[src/rtl/jam_cost_table.sv]
// -----------------------------------------------------------------------------
// jam_cost_table
//
// Cost-table responder for the job-assignment machine's W/J/Cost interface.
// The host loads an N x N table of cost entries over a valid/ready stream.
// After the load, the table answers Cost for any (W,J) in the same cycle.
// While serving, the block also counts completed permutation windows (W
// wrapping from N-1 back to 0). The host uses that count to cross-check the
// assignment engine's progress.
//
// Optional feature (compile-time macro JAM_COST_PERM_CHECK_EN):
//   Adds a sticky PERM_ERR output. PERM_ERR is set when the J values seen
//   during a completed window do not cover every job, i.e. they are not a
//   permutation. If the macro is undefined, the port and its logic do not
//   exist.
//
// Ports:
//   CLK          clock
//   RST          asynchronous, active-high reset
//   CLEAR        synchronous re-arm; returns to LOAD and clears status
//   LD_VALID     load beat valid
//   LD_READY     load beat accepted when LD_VALID && LD_READY
//   LD_DATA      cost entry, row-major (index = W*N + J)
//   LD_LAST      marks the final beat of the table
//   W, J         worker / job index from the assignment engine
//   Cost         table[W*N+J] while serving, else 0 (combinational)
//   TABLE_READY  table fully loaded and serving
//   LD_ERR       sticky load-framing error
//   PERM_CNT     completed W (N-1)->0 windows, saturating
//   PERM_ERR     (optional) sticky non-permutation window flag
// -----------------------------------------------------------------------------
module jam_cost_table #(
   parameter int N      = 8,
   parameter int COST_W = 7,
   parameter int PCNT_W = 16
) (
   input  logic                 CLK,
   input  logic                 RST,
   input  logic                 CLEAR,
   input  logic                 LD_VALID,
   output logic                 LD_READY,
   input  logic [COST_W-1:0]    LD_DATA,
   input  logic                 LD_LAST,
   input  logic [$clog2(N)-1:0] W,
   input  logic [$clog2(N)-1:0] J,
   output logic [COST_W-1:0]    Cost,
   output logic                 TABLE_READY,
   output logic                 LD_ERR,
`ifdef JAM_COST_PERM_CHECK_EN
   output logic [PCNT_W-1:0]    PERM_CNT,
   output logic                 PERM_ERR
`else
   output logic [PCNT_W-1:0]    PERM_CNT
`endif
);

   localparam int IDX_W = $clog2(N);
   localparam int PTR_W = 2 * IDX_W;

   localparam logic [PTR_W-1:0] LAST_PTR = PTR_W'(N * N - 1);
   localparam logic [IDX_W-1:0] LAST_IDX = IDX_W'(N - 1);

   localparam logic [1:0] IDLE  = 2'd0;
   localparam logic [1:0] LOAD  = 2'd1;
   localparam logic [1:0] SERVE = 2'd2;

   logic [1:0]        state;
   logic [PTR_W-1:0]  wr_ptr;
   logic [IDX_W-1:0]  prev_W;
   logic [COST_W-1:0] table_mem [N*N];

   logic ld_fire;
   logic window_done;

   // CLEAR wins over a same-cycle beat, so the beat is neither written nor counted.
   assign ld_fire     = (state == LOAD) && LD_VALID && !CLEAR;
   assign window_done = (state == SERVE) && (prev_W == LAST_IDX) && (W == '0);
   assign LD_READY    = (state == LOAD);

   always_comb begin
      Cost = '0;
      if (state == SERVE)
         Cost = table_mem[{W, J}];
   end

   // NOTE: the table has no reset. A memory array with a reset cannot map
   // onto RAM. Cost is gated by SERVE, so stale contents are never visible
   // until a full reload has finished.
   always_ff @(posedge CLK) begin
      if (ld_fire)
         table_mem[wr_ptr] <= LD_DATA;
   end

   // NOTE: all state below uses non-blocking assignments. Every register
   // then samples pre-edge values, whatever order the statements are in.
   always_ff @(posedge CLK or posedge RST) begin
      if (RST) begin
         state       <= IDLE;
         wr_ptr      <= '0;
         TABLE_READY <= 1'b0;
         LD_ERR      <= 1'b0;
         PERM_CNT    <= '0;
         prev_W      <= '0;
      end else begin
         prev_W <= W;
         if (CLEAR) begin
            state       <= LOAD;
            wr_ptr      <= '0;
            TABLE_READY <= 1'b0;
            LD_ERR      <= 1'b0;
            PERM_CNT    <= '0;
         end else begin
            case (state)
               IDLE: state <= LOAD;
               LOAD: begin
                  if (ld_fire) begin
                     if (wr_ptr == LAST_PTR) begin
                        // Final slot written. Serve even if framing was
                        // wrong, but record the error.
                        state       <= SERVE;
                        TABLE_READY <= 1'b1;
                        wr_ptr      <= '0;
                        if (!LD_LAST)
                           LD_ERR <= 1'b1;
                     end else if (LD_LAST) begin
                        // Early LAST: restart framing from slot 0.
                        LD_ERR <= 1'b1;
                        wr_ptr <= '0;
                     end else begin
                        wr_ptr <= wr_ptr + 1'b1;
                     end
                  end
               end
               SERVE: begin
                  if (window_done && (PERM_CNT != '1))
                     PERM_CNT <= PERM_CNT + 1'b1;
               end
               default: state <= IDLE;
            endcase
         end
      end
   end

`ifdef JAM_COST_PERM_CHECK_EN
   logic [IDX_W-1:0] prev_J;
   logic [N-1:0]     job_mask;
   logic [N-1:0]     mask_full;

   // The job of the cycle that just ended is folded into the mask, so a
   // window check at the wrap also includes the last job.
   assign mask_full = job_mask | ({{(N-1){1'b0}}, 1'b1} << prev_J);

   always_ff @(posedge CLK or posedge RST) begin
      if (RST) begin
         prev_J   <= '0;
         job_mask <= '0;
         PERM_ERR <= 1'b0;
      end else begin
         prev_J <= J;
         if (CLEAR) begin
            job_mask <= '0;
            PERM_ERR <= 1'b0;
         end else if (state == SERVE) begin
            if (window_done) begin
               if (mask_full != '1)
                  PERM_ERR <= 1'b1;
               job_mask <= '0;
            end else if (W != prev_W) begin
               job_mask <= mask_full;
            end
         end
      end
   end
`endif

endmodule

[config.mk]
export PLATFORM = ihp-sg13g2
export DESIGN_NAME = jam_cost_table
export DESIGN_NICKNAME = d
export VERILOG_FILES = /design/src/rtl/jam_cost_table.sv
export SDC_FILE = /design/constraint.sdc
export NUM_CORES = 1
export LEC_CHECK = 0
export BUFFER_PORTS_ARGS = -buffer_cell sg13g2_buf_2
export CAP_MARGIN = 20
export CORE_MARGIN = 30
export CORE_UTILIZATION = 51
export CTS_CLUSTER_DIAMETER = 200
export CTS_CLUSTER_SIZE = 4
export DETAILED_ROUTE_END_ITERATION = 10
export PLACE_DENSITY = 0.8
export SYNTH_ARGS = -nofsm -noshare
export SYNTH_HDL_FRONTEND = slang
export SYNTH_SLANG_ARGS = --single-unit
[constraint.sdc]
create_clock -name CLK -period 6.4 [get_ports CLK]
set_input_delay 1.92 -clock CLK [delete_from_list [all_inputs] [get_ports CLK]]
set_output_delay 1.92 -clock CLK [all_outputs]
set_load 0.02 [all_outputs]
== After elaboration in Yosys (flattened, before gate mapping) ==
Memory sizes are Yosys's and may differ from the RTL's.
Cells that the tools add are included.
Storage, ports and cells
  flip-flop bits (word level): 29
  latch bits: 0
  memory bits (writable): 448
  ROM bits: 0
  input bits: 18
  output and inout bits: 26
  word-level logic and storage cells: 62
  memories: 1
Operators by class
  add/sub/neg operators: 2
  multiply operators: 0
  div/mod/pow operators: 0
  order comparisons: 0
  equality and inequality tests: 9
  shifts and indexed selects: 0
  muxes and demuxes: 25
  bitwise logic cells: 0
  reductions and logical operators: 19
Memories
  table_mem: depth 64, width 7, rd ports 1, clocked after memory_dff 0, write ports 1, line 70  | logic [COST_W-1:0] table_mem [N*N];
Operator list (number)
  2-to-1 mux 16 bit: 3
  2-to-1 mux 6 bit: 5
  adder 16 x 1 -> 16 bit (second input constant): 1
  inequality test 16 bit (second input constant): 1
  2-to-1 mux 1 bit: 12
  nonzero test 2 bit: 5
  2-to-1 mux 7 bit: 1
  adder 6 x 1 -> 6 bit (second input constant): 1
  equality test 6 bit (second input constant): 1
  2-to-1 mux 2 bit: 3
  inequality test 3 x 2 -> 1 bit (second input constant): 2
  one-hot mux 2 bit (3 select lines): 1
  AND reduction 3 bit: 2
  logical AND 1 bit: 5
  AND reduction 2 bit: 2
  AND reduction 4 bit: 1
  equality test 3 bit (second input constant): 1
  zero test 3 bit: 1
  inequality test 3 bit (second input constant): 1
  nonzero test 3 bit: 1
  equality test 2 x 1 -> 1 bit (second input constant): 1
  equality test 2 bit (second input constant): 1
  zero test 2 bit: 1
  inequality test 2 bit (second input constant): 1
  zero test 1 bit: 1

== Depth between registers and ports, before layout ==
Gate-level depths: netlist of run 1.
  depth in word-level cells: 7
  mapped depth: 10
  depth with buffers taken out: 6

== Least setup slack after synthesis of run 1 ==
No wires, ideal clock.
  path type: input port to output port
  start point: in W[0]
  end point: out Cost[4]
  arrival: 3.051 ns
  setup slack: 1.429 ns
  stages: 7
  path buffers: 2
  path through: buf_8 > buf_1 > mux4_1 > mux2_1 > a22oi_1 > a21oi_1 > or3_1
On the way
  cells in the longest elaborated chain, start to end: 2
RTL lines
  from (decl): line 44  | input logic [$clog2(N)-1:0] W,
  memory read (64 x 7 bit)
  2-to-1 mux 7 bit: line 82  | if (state == SERVE)
  to (decl): line 46  | output logic [COST_W-1:0] Cost,
No other way between the ends.

== Final worst setup path of run 1 ==
  start point: in J[2]
  end point: out Cost[4]
On the way
  cells in the longest elaborated chain, start to end: 2
RTL lines
  from (decl): line 45  | input logic [$clog2(N)-1:0] J,
  memory read (64 x 7 bit)
  2-to-1 mux 7 bit: line 82
No other way between the ends.

==> results.py, run 1 <==
metrics = {
    "yosys": {
        "avgSynthCellArea_um2": 25.75,
        "synth-seq-area-share_pct": 56.51,
        "synth-seq-cells": 477,
        "synth_top_flop_cell": "sg13g2_dfrbpq_1",
        "post_synth_inst_count": 1606,
        "yosys_warnings": 1,
        "synthesis.area_mm2": 0.04135,
        "synth.distinct_cells": 37,
    },
    "sta": {
        "number_of_max_fanout_violations_in_the_final_report": 1,
        "timing.slew.headroom_pct": 54.32,
        "timing_max_transition_violations_final": 0,
        "grt_setup_unrepaired": "false",
        "fin_setup_tns_ns": 0,
        "worst-slew-pin-transition_ns": 1.145,
        "period_share_pct": 89.12,
        "setup_viol": 0,
        "final_critical_delay_including_setup_and_external_delays_ns": 5.703,
        "clock-skew-final_ns": 0.007170,
        "timing.fmax_mhz": 175.3,
        "timing.final.hold_violations": 0,
    },
    "layout": {
        "layout-drive-gt1-share_pct": 11.15,
        "commonest_non_fill_non_tap_cell_in_the_layout": "sg13g2_mux2_1",
        "final_design_utilization_pct": 64.64,
        "most-common-layout-cells": "481 x sg13g2_mux2_1, 477 x sg13g2_dfrbpq_1, 448 x sg13g2_tiehi",
        "antenna_cells": 0,
        "layout.cell_area.non_filler_mm2": 0.05207,
        "layout.nets": 2225,
        "synthToLayoutAreaGrowth_pct": 25.94,
    },
    "clock_network": {
        "clk_transition_reported_paths_ns": 0.02,
        "cts-htree-levels": 5,
        "buffers_inserted_during_post_cts_setup_optimization": 0,
        "number_of_buffers_on_the_longest_clock_path": 4,
        "clock_latency_on_the_worst_skew_pair_ns": 0.38,
        "postCtsHoldBufs": 0,
        "cts_tree": "built",
        "cts_sinks": 477,
        "cts_made_buffers": 169,
        "ctsRootBufferMaster": "sg13g2_buf_16",
        "post_cts_resize_count": 0,
    },
    "pwr": {
        "power_density_mw_per_mm2": 186.6,
        "share_clk_of_total_power_pct": 55.2,
        "design_power_total_uw": 9715,
        "seqPwrFrac_pct": 42.1,
        "cellLeakagePower_uw": 2.269,
        "max-vdd-ir-drop_v": 0.002971,
        "cell_internal_pwr_uw": 8205,
        "power.combinational.fraction_pct": 2.6,
        "power.net_switching_uw": 1509,
        "swShare_pct": 15.53,
    },
    "die": {
        "floorplan.die.height_um": 344.7,
        "rows": 75,
        "floorplan.tapcells": 0,
        "core_area_mm2": 0.08056,
        "io-pin-count": 44,
        "floorplan_die_area_mm2": 0.1188,
        "start_util_pct": 51.33,
        "die-width_um": 344.7,
    },
    "global_routing": {
        "globalRouteTotalUtil_pct": 8.980,
        "global_route.overflow_total": 0,
        "grt_max_degree": 17,
        "grt_pass1_wl_um": 121700,
        "antenna_found_initial": 0,
        "first_global_vias": 15208,
    },
    "setup_path": {
        "crit_path_end_kind": "primary output",
        "crit_chain": "buf_2 -> buf_1 -> buf_1 -> buf_1 -> buf_1 -> o21ai_1 -> a221oi_1 -> a22oi_1 -> a21oi_1 -> or3_1 -> buf_2",
        "worstPathMaxFanout": 8,
        "reg2reg_slack_ns": 4.05,
        "critical_path.startpoint_type": "primary input",
        "setup_crit_path_kind": "primary input to primary output",
        "slowest_stage_cell_on_the_critical_path": "sg13g2_a221oi_1",
        "crit_arrival_ns": 3.78,
        "critical-path-top-cell-by-count": "sg13g2_buf_1",
        "critical_path_required_ns": 4.48,
        "critPathMaxStageDelay_ns": 0.31,
    },
    "detailed_routing": {
        "first_pass_iteration_count_of_the_detailed_router": 4,
        "vias": 14273,
        "vias_per_cell": 6.444,
        "drtAntennaViolNets": 0,
        "totalWireLength_um": 81910,
        "detail_route.drc_violations": 0,
        "wire_length_per_cell_um": 36.98,
        "detail_route.iter0.violations": 805,
    },
    "placement": {
        "dpl-instance-area_mm2": 0.04403,
        "half_perimeter_wire_length_after_detailed_placement_um": 55900,
        "place_congestion": 0.4583,
        "buffer_ports.inserted": 43,
    },
    "status": {
        "outcome": "finished, violations left",
        "violations": "fanout limit",
    },
    "hold_path": {
        "timing.hold.worst.class": "flip-flop to flip-flop",
    },
    "job": {
        "timing.max_cap.violations": 0,
    },
}
==> power groups by stage <==
stage	logic, µW	registers (µW)	clock network (µW)
2_1_floorplan	194	4120	0
3_3_place_gp	240	4120	0
3_5_place_dp	243	4120	0
4_1_cts	247	4090	5360
5_1_grt	274	4100	5500
6_report	256	4090	5360
==> final cells by class <==
class                   instances  area, µm²
fillers                      3317      28490
flip-flops and latches        477      23370
multi-input cells             919      15940
clock buffers                 177       8029
tie cells                     448       3251
repair buffers                180       1403
inverters                      12      70.76
clock inverters                 2      12.70
==> path summary, 6_finish.rpt <==
| kind | start | end | depth (start not counted) |
|---|---|---|---|
| worst min register to register | LD_ERR$_DFFE_PP0P_ | LD_ERR$_DFFE_PP0P_ | 2 |
| worst max register to register | wr_ptr[0]$_DFFE_PP0P_ | table_mem[52][6]$_DFFE_PP_ | 4 |
| max in group asynchronous | RST | wr_ptr[1]$_DFFE_PP0P_ | 5 |
| worst max-delay path | J[2] | Cost[4] | 11 |
| min in group asynchronous | RST | PERM_CNT[12]$_DFFE_PP0P_ | 2 |
| worst min-delay path | LD_ERR$_DFFE_PP0P_ | LD_ERR$_DFFE_PP0P_ | 2 |
==> through the flow <==
| stage | hold slack (ns) | std cells | worst slack, ns |
|---|---|---|---|
| after global routing | 0.3143 | 2215 | 0.5860 |
| after detailed placement | 0.2956 | 2036 | 0.7804 |
| after floorplan | 0.2967 | 2053 | 1.429 |
| after CTS | 0.3013 | 2215 | 0.7360 |
| after global placement | 0.2990 | 2036 | 0.8407 |
| final | 0.2993 | 2215 | 0.6966 |
==> Yosys cell counts (5+ instances only) <==
cell type	instances	area [µm²]
sg13g2_a21o_1	5	63.50
sg13g2_a21oi_1	26	235.9
sg13g2_a221oi_1	8	116.1
sg13g2_a22oi_1	17	184.4
sg13g2_and2_1	19	172.4
sg13g2_and3_1	5	63.50
sg13g2_buf_1	83	602.4
sg13g2_buf_2	68	616.9
sg13g2_buf_4	40	580.6
sg13g2_buf_8	5	117.9
sg13g2_dfrbpq_1	477	23370
sg13g2_inv_1	11	59.88
sg13g2_mux2_1	481	8727
sg13g2_mux4_1	107	4077
sg13g2_nand2_1	68	493.5
sg13g2_nand2b_1	24	217.7
sg13g2_nand3_1	11	99.79
sg13g2_nand4_1	8	87.09
sg13g2_nor2_1	36	261.3
sg13g2_nor2_2	5	54.43
sg13g2_nor2b_1	13	117.9
sg13g2_nor3_1	14	127.0
sg13g2_o21ai_1	37	335.7
sg13g2_xor2_1	9	130.6
==> cells by family after synthesis <==
family,after synthesis,synth area share (%)
buffers and inverters,209,4.919
multiplexers,588,30.97
flip-flops,477,56.51
other,1,0.01755
XOR/XNOR,12,0.4213
AND/OR/NAND/NOR,225,4.862
AO/OA/AOI/OAI,94,2.298
==> per-layer routing <==
metal	routed length, µm	vias to the layer above	part of all wire [%]	track usage, %
Metal2	44600	6855	54	22.89
Metal4	2584	7	3.2	0.1936
Metal3	34680	347	42	13.77
Metal5	48	-	0.059	0
Metal1	-	7064	-	-
==> sequential cells by signal (all words and copies together), names as in the netlist <==
register,count
LD_ERR,1
PERM_CNT,16
prev_W,3
wr_ptr,6
table_mem,448
TABLE_READY,1
state,2
==> worst max-delay path: cells and delay by family <==
kind | cells | cell delay [ns]
simple gates | 1 | 0.11
compound gates | 4 | 0.63
buf+inv | 6 | 1.12
(Power assumes the default switching activity.)
==> run 2, diff against run 1 <==
--- a/config.mk
+++ b/config.mk
@@ -12,7 +12,7 @@
 export CTS_CLUSTER_DIAMETER = 200
 export CTS_CLUSTER_SIZE = 4
 export DETAILED_ROUTE_END_ITERATION = 10
-export PLACE_DENSITY = 0.8
+export PLACE_DENSITY = 0.78
 export SYNTH_ARGS = -nofsm -noshare
 export SYNTH_HDL_FRONTEND = slang
 export SYNTH_SLANG_ARGS = --single-unit
==> run 2 against run 1 <==
The run still ends with fanout limit unresolved. Sequential share of layout area barely moved. Fmax rose by 1.0%. Non-clock buffer count rose by 1. Global-route usage barely moved. Cell count barely moved. Critical path type unchanged. Sequential power barely moved. Worst setup slack improved by 0.057 ns. Register-to-register slack got worse by 0.05 ns. Largest power group unchanged.
==> results.py, run 2 (same netlist as run 1, synthesis figures left out) <==
metrics = {
    "placement": {
        "half_perimeter_wire_length_after_detailed_placement_um": 56320,
        "place_congestion": 0.4626,
        "dpl-instance-area_mm2": 0.04404,
        "buffer_ports.inserted": 43,
        "dp_cells": 2037,
    },
    "setup_path": {
        "critical_path.startpoint_type": "primary input",
        "worstPathMaxFanout": 8,
        "slowest_stage_cell_on_the_critical_path": "sg13g2_buf_1",
        "critPathMaxStageDelay_ns": 0.29,
        "critical_path_required_ns": 4.48,
        "setup_crit_path_kind": "primary input to primary output",
        "cell_count_along_the_critical_path": 10,
        "crit_path_end_kind": "primary output",
        "startpoint": "J[2]",
        "worst_path_dominant_cell_family": "buffers and inverters",
        "r2r-start": "wr_ptr[2]$_DFFE_PP0P_",
        "r2r_cells": 4,
        "critical-path-top-cell-by-count": "sg13g2_buf_2",
        "crit_arrival_ns": 3.73,
        "critical_path_buf_inv_count": 5,
        "crit_chain": "buf_2 -> buf_2 -> buf_1 -> buf_1 -> mux4_1 -> mux2_1 -> a22oi_1 -> a21oi_1 -> nand2b_1 -> buf_2",
    },
    "die": {
        "rows": 75,
        "floorplan_die_area_mm2": 0.1188,
        "floorplan.tapcells": 0,
        "io-pin-count": 44,
        "core_area_mm2": 0.08056,
        "die-width_um": 344.7,
        "floorplan.die.height_um": 344.7,
        "start_util_pct": 51.33,
    },
    "layout": {
        "largest_registers": "table_mem (448), PERM_CNT (16), wr_ptr (6)",
        "commonest_non_fill_non_tap_cell_in_the_layout": "sg13g2_mux2_1",
        "layout.nets": 2226,
        "layout-drive-gt1-share_pct": 11.15,
        "final_design_utilization_pct": 64.65,
        "layout.cell_area.non_filler_mm2": 0.05208,
        "final_cell_count_no_fill": 2216,
        "synthToLayoutAreaGrowth_pct": 25.96,
        "register_name_with_the_most_flops": "table_mem",
        "most-common-layout-cells": "481 x sg13g2_mux2_1, 477 x sg13g2_dfrbpq_1, 448 x sg13g2_tiehi",
        "antenna_cells": 0,
        "largest_register_ff_count": 448,
    },
    "status": {
        "violations": "fanout limit",
        "outcome": "finished, violations left",
    },
    "sta": {
        "worst-slew-pin-transition_ns": 1.051,
        "clock-skew-final_ns": 0.006803,
        "timing.slew.headroom_pct": 58.08,
        "timing.final.hold_violations": 0,
        "number_of_max_fanout_violations_in_the_final_report": 1,
        "final_critical_delay_including_setup_and_external_delays_ns": 5.646,
        "period_share_pct": 88.22,
        "fin_setup_tns_ns": 0,
        "timing.fmax_mhz": 177.1,
        "timing_max_transition_violations_final": 0,
        "grt_setup_unrepaired": "false",
        "setup_viol": 0,
    },
    "detailed_routing": {
        "first_pass_iteration_count_of_the_detailed_router": 5,
        "totalWireLength_um": 81340,
        "detail_route.iter0.violations": 859,
        "vias_per_cell": 6.416,
        "drtAntennaViolNets": 0,
        "wire_length_per_cell_um": 36.71,
        "detail_route.drc_violations": 0,
        "vias": 14218,
    },
    "global_routing": {
        "antenna_found_initial": 0,
        "grt_pass1_wl_um": 121200,
        "first_global_vias": 15249,
        "grt_max_degree": 17,
        "global_route.overflow_total": 0,
        "globalRouteTotalUtil_pct": 8.956,
    },
    "clock_network": {
        "cts_sinks": 477,
        "cts-htree-levels": 5,
        "post_cts_resize_count": 0,
        "buffers_inserted_during_post_cts_setup_optimization": 0,
        "number_of_buffers_on_the_longest_clock_path": 4,
        "postCtsHoldBufs": 0,
        "cts_made_buffers": 169,
        "clk_transition_reported_paths_ns": 0.02,
        "ctsRootBufferMaster": "sg13g2_buf_16",
        "clock_latency_on_the_worst_skew_pair_ns": 0.38,
        "cts_tree": "built",
    },
    "pwr": {
        "max-vdd-ir-drop_v": 0.001993,
        "cellLeakagePower_uw": 2.266,
        "power_density_mw_per_mm2": 186.4,
    },
    "job": {
        "timing.max_cap.violations": 0,
    },
    "hold_path": {
        "timing.hold.worst.class": "flip-flop to flip-flop",
        "worst_hold_path_stage_count": 2,
        "hold_path.startpoint": "LD_ERR$_DFFE_PP0P_",
    },
}
[run 2: report_power, final]
part	internal, µW	switching [µW]
Combinational	114	139
Clock	4010	1350
Sequential	4080	10.8
Total	8200	1500
[run 2: cell type report]
cell class	count	area, µm²
tie cells	448	3251
flip-flops and latches	477	23370
multi-input cells	919	15940
fillers	3339	28480
clock buffers	177	8029
inverters	12	70.76
clock inverters	2	12.70
repair buffers	181	1410
[run 2: final timing paths]
kind	end	slack (ns)
worst min register to register	LD_ERR$_DFFE_PP0P_	0.29
worst max register to register	table_mem[2][6]$_DFFE_PP_	4.00
min in group asynchronous	PERM_CNT[9]$_DFFE_PP0P_	1.81
worst max-delay path	Cost[5]	0.75
worst min-delay path	LD_ERR$_DFFE_PP0P_	0.29
max in group asynchronous	wr_ptr[0]$_DFFE_PP0P_	4.02
[run 2: layer usage]
layer   global-route usage [%]  vias to the layer above  routed length (µm)
Metal5                       0                        -                   8
Metal4                  0.3048                        2                3226
Metal3                   13.26                      386               33030
Metal2                   23.31                     6776               45070
Metal1                       -                     7054                   -
[run 2: worst register-to-register path, stage delays in order (launching register included)]
cell,delay (ns)
sg13g2_dfrbpq_1,0.20
sg13g2_buf_1,0.13
sg13g2_nor3_1,0.81
sg13g2_nand2_1,0.86
sg13g2_mux2_1,0.27
[run 2: stage by stage]
step	total power [µW]	worst slack [ns]	hold WS, ns
5_1_grt	9869	0.5992	0.3119
4_1_cts	9694	0.7399	0.2952
6_report	9706	0.7539	0.2877
3_3_place_gp	4358	0.7548	0.2870
3_5_place_dp	4362	0.7524	0.2889
2_1_floorplan	4310	1.429	0.2967
==> run 3, diff against run 2 <==
--- a/config.mk
+++ b/config.mk
@@ -7,6 +7,7 @@
 export LEC_CHECK = 0
 export BUFFER_PORTS_ARGS = -buffer_cell sg13g2_buf_2
 export CAP_MARGIN = 20
+export CORE_ASPECT_RATIO = 2
 export CORE_MARGIN = 30
 export CORE_UTILIZATION = 51
 export CTS_CLUSTER_DIAMETER = 200
==> run 3 against run 2 <==
The run still ends with fanout limit unresolved. Via count grew 4.1%. Global-route usage rose by 0.31 points. Critical endpoint is now Cost[4]. Register-to-register slack is essentially flat. Highest routed layer unchanged. Non-clock buffer count increased by 2. Power about the same. Worst setup slack improved by 0.094 ns.
==> results.py, run 3 (same netlist as run 1, synthesis figures left out) <==
metrics = {
    "status": {
        "outcome": "finished, violations left",
        "violations": "fanout limit",
    },
    "clock_network": {
        "clock_latency_on_the_worst_skew_pair_ns": 0.38,
        "cts_made_buffers": 169,
        "cts_sinks": 477,
        "post_cts_resize_count": 0,
        "cts-htree-levels": 5,
        "number_of_buffers_on_the_longest_clock_path": 4,
        "clk_transition_reported_paths_ns": 0.02,
        "cts_tree": "built",
        "buffers_inserted_during_post_cts_setup_optimization": 0,
        "ctsRootBufferMaster": "sg13g2_buf_16",
        "postCtsHoldBufs": 0,
    },
    "global_routing": {
        "grt_pass1_wl_um": 126100,
        "global_route.overflow_total": 0,
        "antenna_found_initial": 0,
        "grt_max_degree": 17,
        "first_global_vias": 15013,
        "globalRouteTotalUtil_pct": 9.262,
    },
    "setup_path": {
        "critical_path.startpoint_type": "primary input",
        "crit_arrival_ns": 3.63,
        "critical_path_required_ns": 4.48,
        "crit_path_end_kind": "primary output",
        "setup_crit_path_kind": "primary input to primary output",
        "worstPathMaxFanout": 8,
    },
    "sta": {
        "timing_max_transition_violations_final": 0,
        "grt_setup_unrepaired": "false",
        "timing.fmax_mhz": 180.1,
        "timing.final.hold_violations": 0,
        "setup_viol": 0,
        "clock-skew-final_ns": 0.007389,
        "timing.slew.headroom_pct": 50.24,
        "period_share_pct": 86.75,
        "number_of_max_fanout_violations_in_the_final_report": 1,
        "post-route-worst-setup-slack_ns": 0.8480,
        "worst-slew-pin-transition_ns": 1.248,
        "final_critical_delay_including_setup_and_external_delays_ns": 5.552,
        "fin_setup_tns_ns": 0,
    },
    "detailed_routing": {
        "drtAntennaViolNets": 0,
        "totalWireLength_um": 85880,
        "metal4RoutedLength_um": 5671,
        "wirelength_metal2_um": 50960,
        "vias_per_cell": 6.670,
        "wl_metal3_um": 29230,
        "detail_route.iter0.violations": 1010,
        "first_pass_iteration_count_of_the_detailed_router": 5,
        "wire_length_per_cell_um": 38.72,
        "detail_route.drc_violations": 0,
        "vias": 14795,
    },
    "die": {
        "io-pin-count": 44,
        "core_area_mm2": 0.08039,
        "floorplan_die_area_mm2": 0.1209,
        "floorplan.tapcells": 0,
        "rows": 106,
        "die-width_um": 261.3,
        "start_util_pct": 51.43,
        "floorplan.die.height_um": 462.7,
    },
    "layout": {
        "commonest_non_fill_non_tap_cell_in_the_layout": "sg13g2_mux2_1",
        "antenna_cells": 0,
        "layout-drive-gt1-share_pct": 11.27,
        "largest_register_ff_count": 448,
        "register_name_with_the_most_flops": "table_mem",
        "final_design_utilization_pct": 64.82,
        "layout.nets": 2228,
        "most-common-layout-cells": "481 x sg13g2_mux2_1, 477 x sg13g2_dfrbpq_1, 448 x sg13g2_tiehi",
        "synthToLayoutAreaGrowth_pct": 26.03,
        "layout.cell_area.non_filler_mm2": 0.05211,
        "largest_registers": "table_mem (448), PERM_CNT (16), wr_ptr (6)",
    },
    "placement": {
        "dpl-instance-area_mm2": 0.04407,
        "place_ws_ns": 0.8665,
        "buffer_ports.inserted": 43,
        "place_congestion": 0.4779,
        "half_perimeter_wire_length_after_detailed_placement_um": 61800,
    },
    "job": {
        "timing.max_cap.violations": 0,
    },
    "pwr": {
        "cellLeakagePower_uw": 2.257,
        "design_power_total_uw": 9707,
        "max-vdd-ir-drop_v": 0.003754,
        "power_density_mw_per_mm2": 186.3,
    },
    "hold_path": {
        "timing.hold.worst.class": "flip-flop to flip-flop",
    },
}
run 3: cell count changes in the layout (fill, tap and decap cells not counted):
cell          before  now
sg13g2_buf_4       0    2
sg13g2_buf_1     128  127
sg13g2_buf_2      53   54
run 3: worst paths after layout:
path                                  startpoint                   endpoint  slack [ns]  cells past startpoint
hold / removal                LD_ERR$_DFFE_PP0P_         LD_ERR$_DFFE_PP0P_        0.29                      2
hold reg to reg               LD_ERR$_DFFE_PP0P_         LD_ERR$_DFFE_PP0P_        0.29                      2
max in group asynchronous                    RST    PERM_CNT[5]$_DFFE_PP0P_        4.06                      4
setup / recovery                            J[2]                    Cost[4]        0.85                     11
setup reg to reg           wr_ptr[1]$_DFFE_PP0P_  table_mem[8][4]$_DFFE_PP_        3.99                      3
min in group asynchronous                    RST      wr_ptr[1]$_DFFE_PP0P_        1.87                      2
run 3: through the flow:
step,hold WS [ns],std cells
floorplan,0.2967,2053
global placement,0.2750,2039
detailed placement,0.2885,2039
CTS,0.2929,2218
global route,0.3234,2218
finish,0.2926,2218
run 3: cell type report:
| class | count | area (µm²) |
|---|---|---|
| inverters | 12 | 70.76 |
| fillers | 3293 | 28280 |
| tie cells | 448 | 3251 |
| clock inverters | 2 | 12.70 |
| repair buffers | 183 | 1441 |
| multi-input cells | 919 | 15940 |
| clock buffers | 177 | 8029 |
| flip-flops and latches | 477 | 23370 |
run 3: worst max-delay path, cell delays in order:
cell and delay, ns:
sg13g2_buf_2 0.10, sg13g2_buf_2 0.18, sg13g2_buf_2 0.21, sg13g2_buf_2 0.16
sg13g2_buf_1 0.16, sg13g2_o21ai_1 0.11, sg13g2_a221oi_1 0.30, sg13g2_a22oi_1 0.15
sg13g2_a21oi_1 0.10, sg13g2_or3_1 0.12, sg13g2_buf_2 0.11
run 3: per-layer routing:
layer,up-vias,share of wire [%],GRT usage [%]
Metal5,-,0.028,0
Metal4,4,6.6,0.7306
Metal3,552,34,11.19
Metal2,7172,59,26.85
Metal1,7067,-,-
run 3: where the power goes:
part | switching (µW) | total, µW | internal (µW)
Clock | 1340 | 5350 | 4010
Sequential | 12.8 | 4100 | 4080
Combinational | 144 | 259 | 115
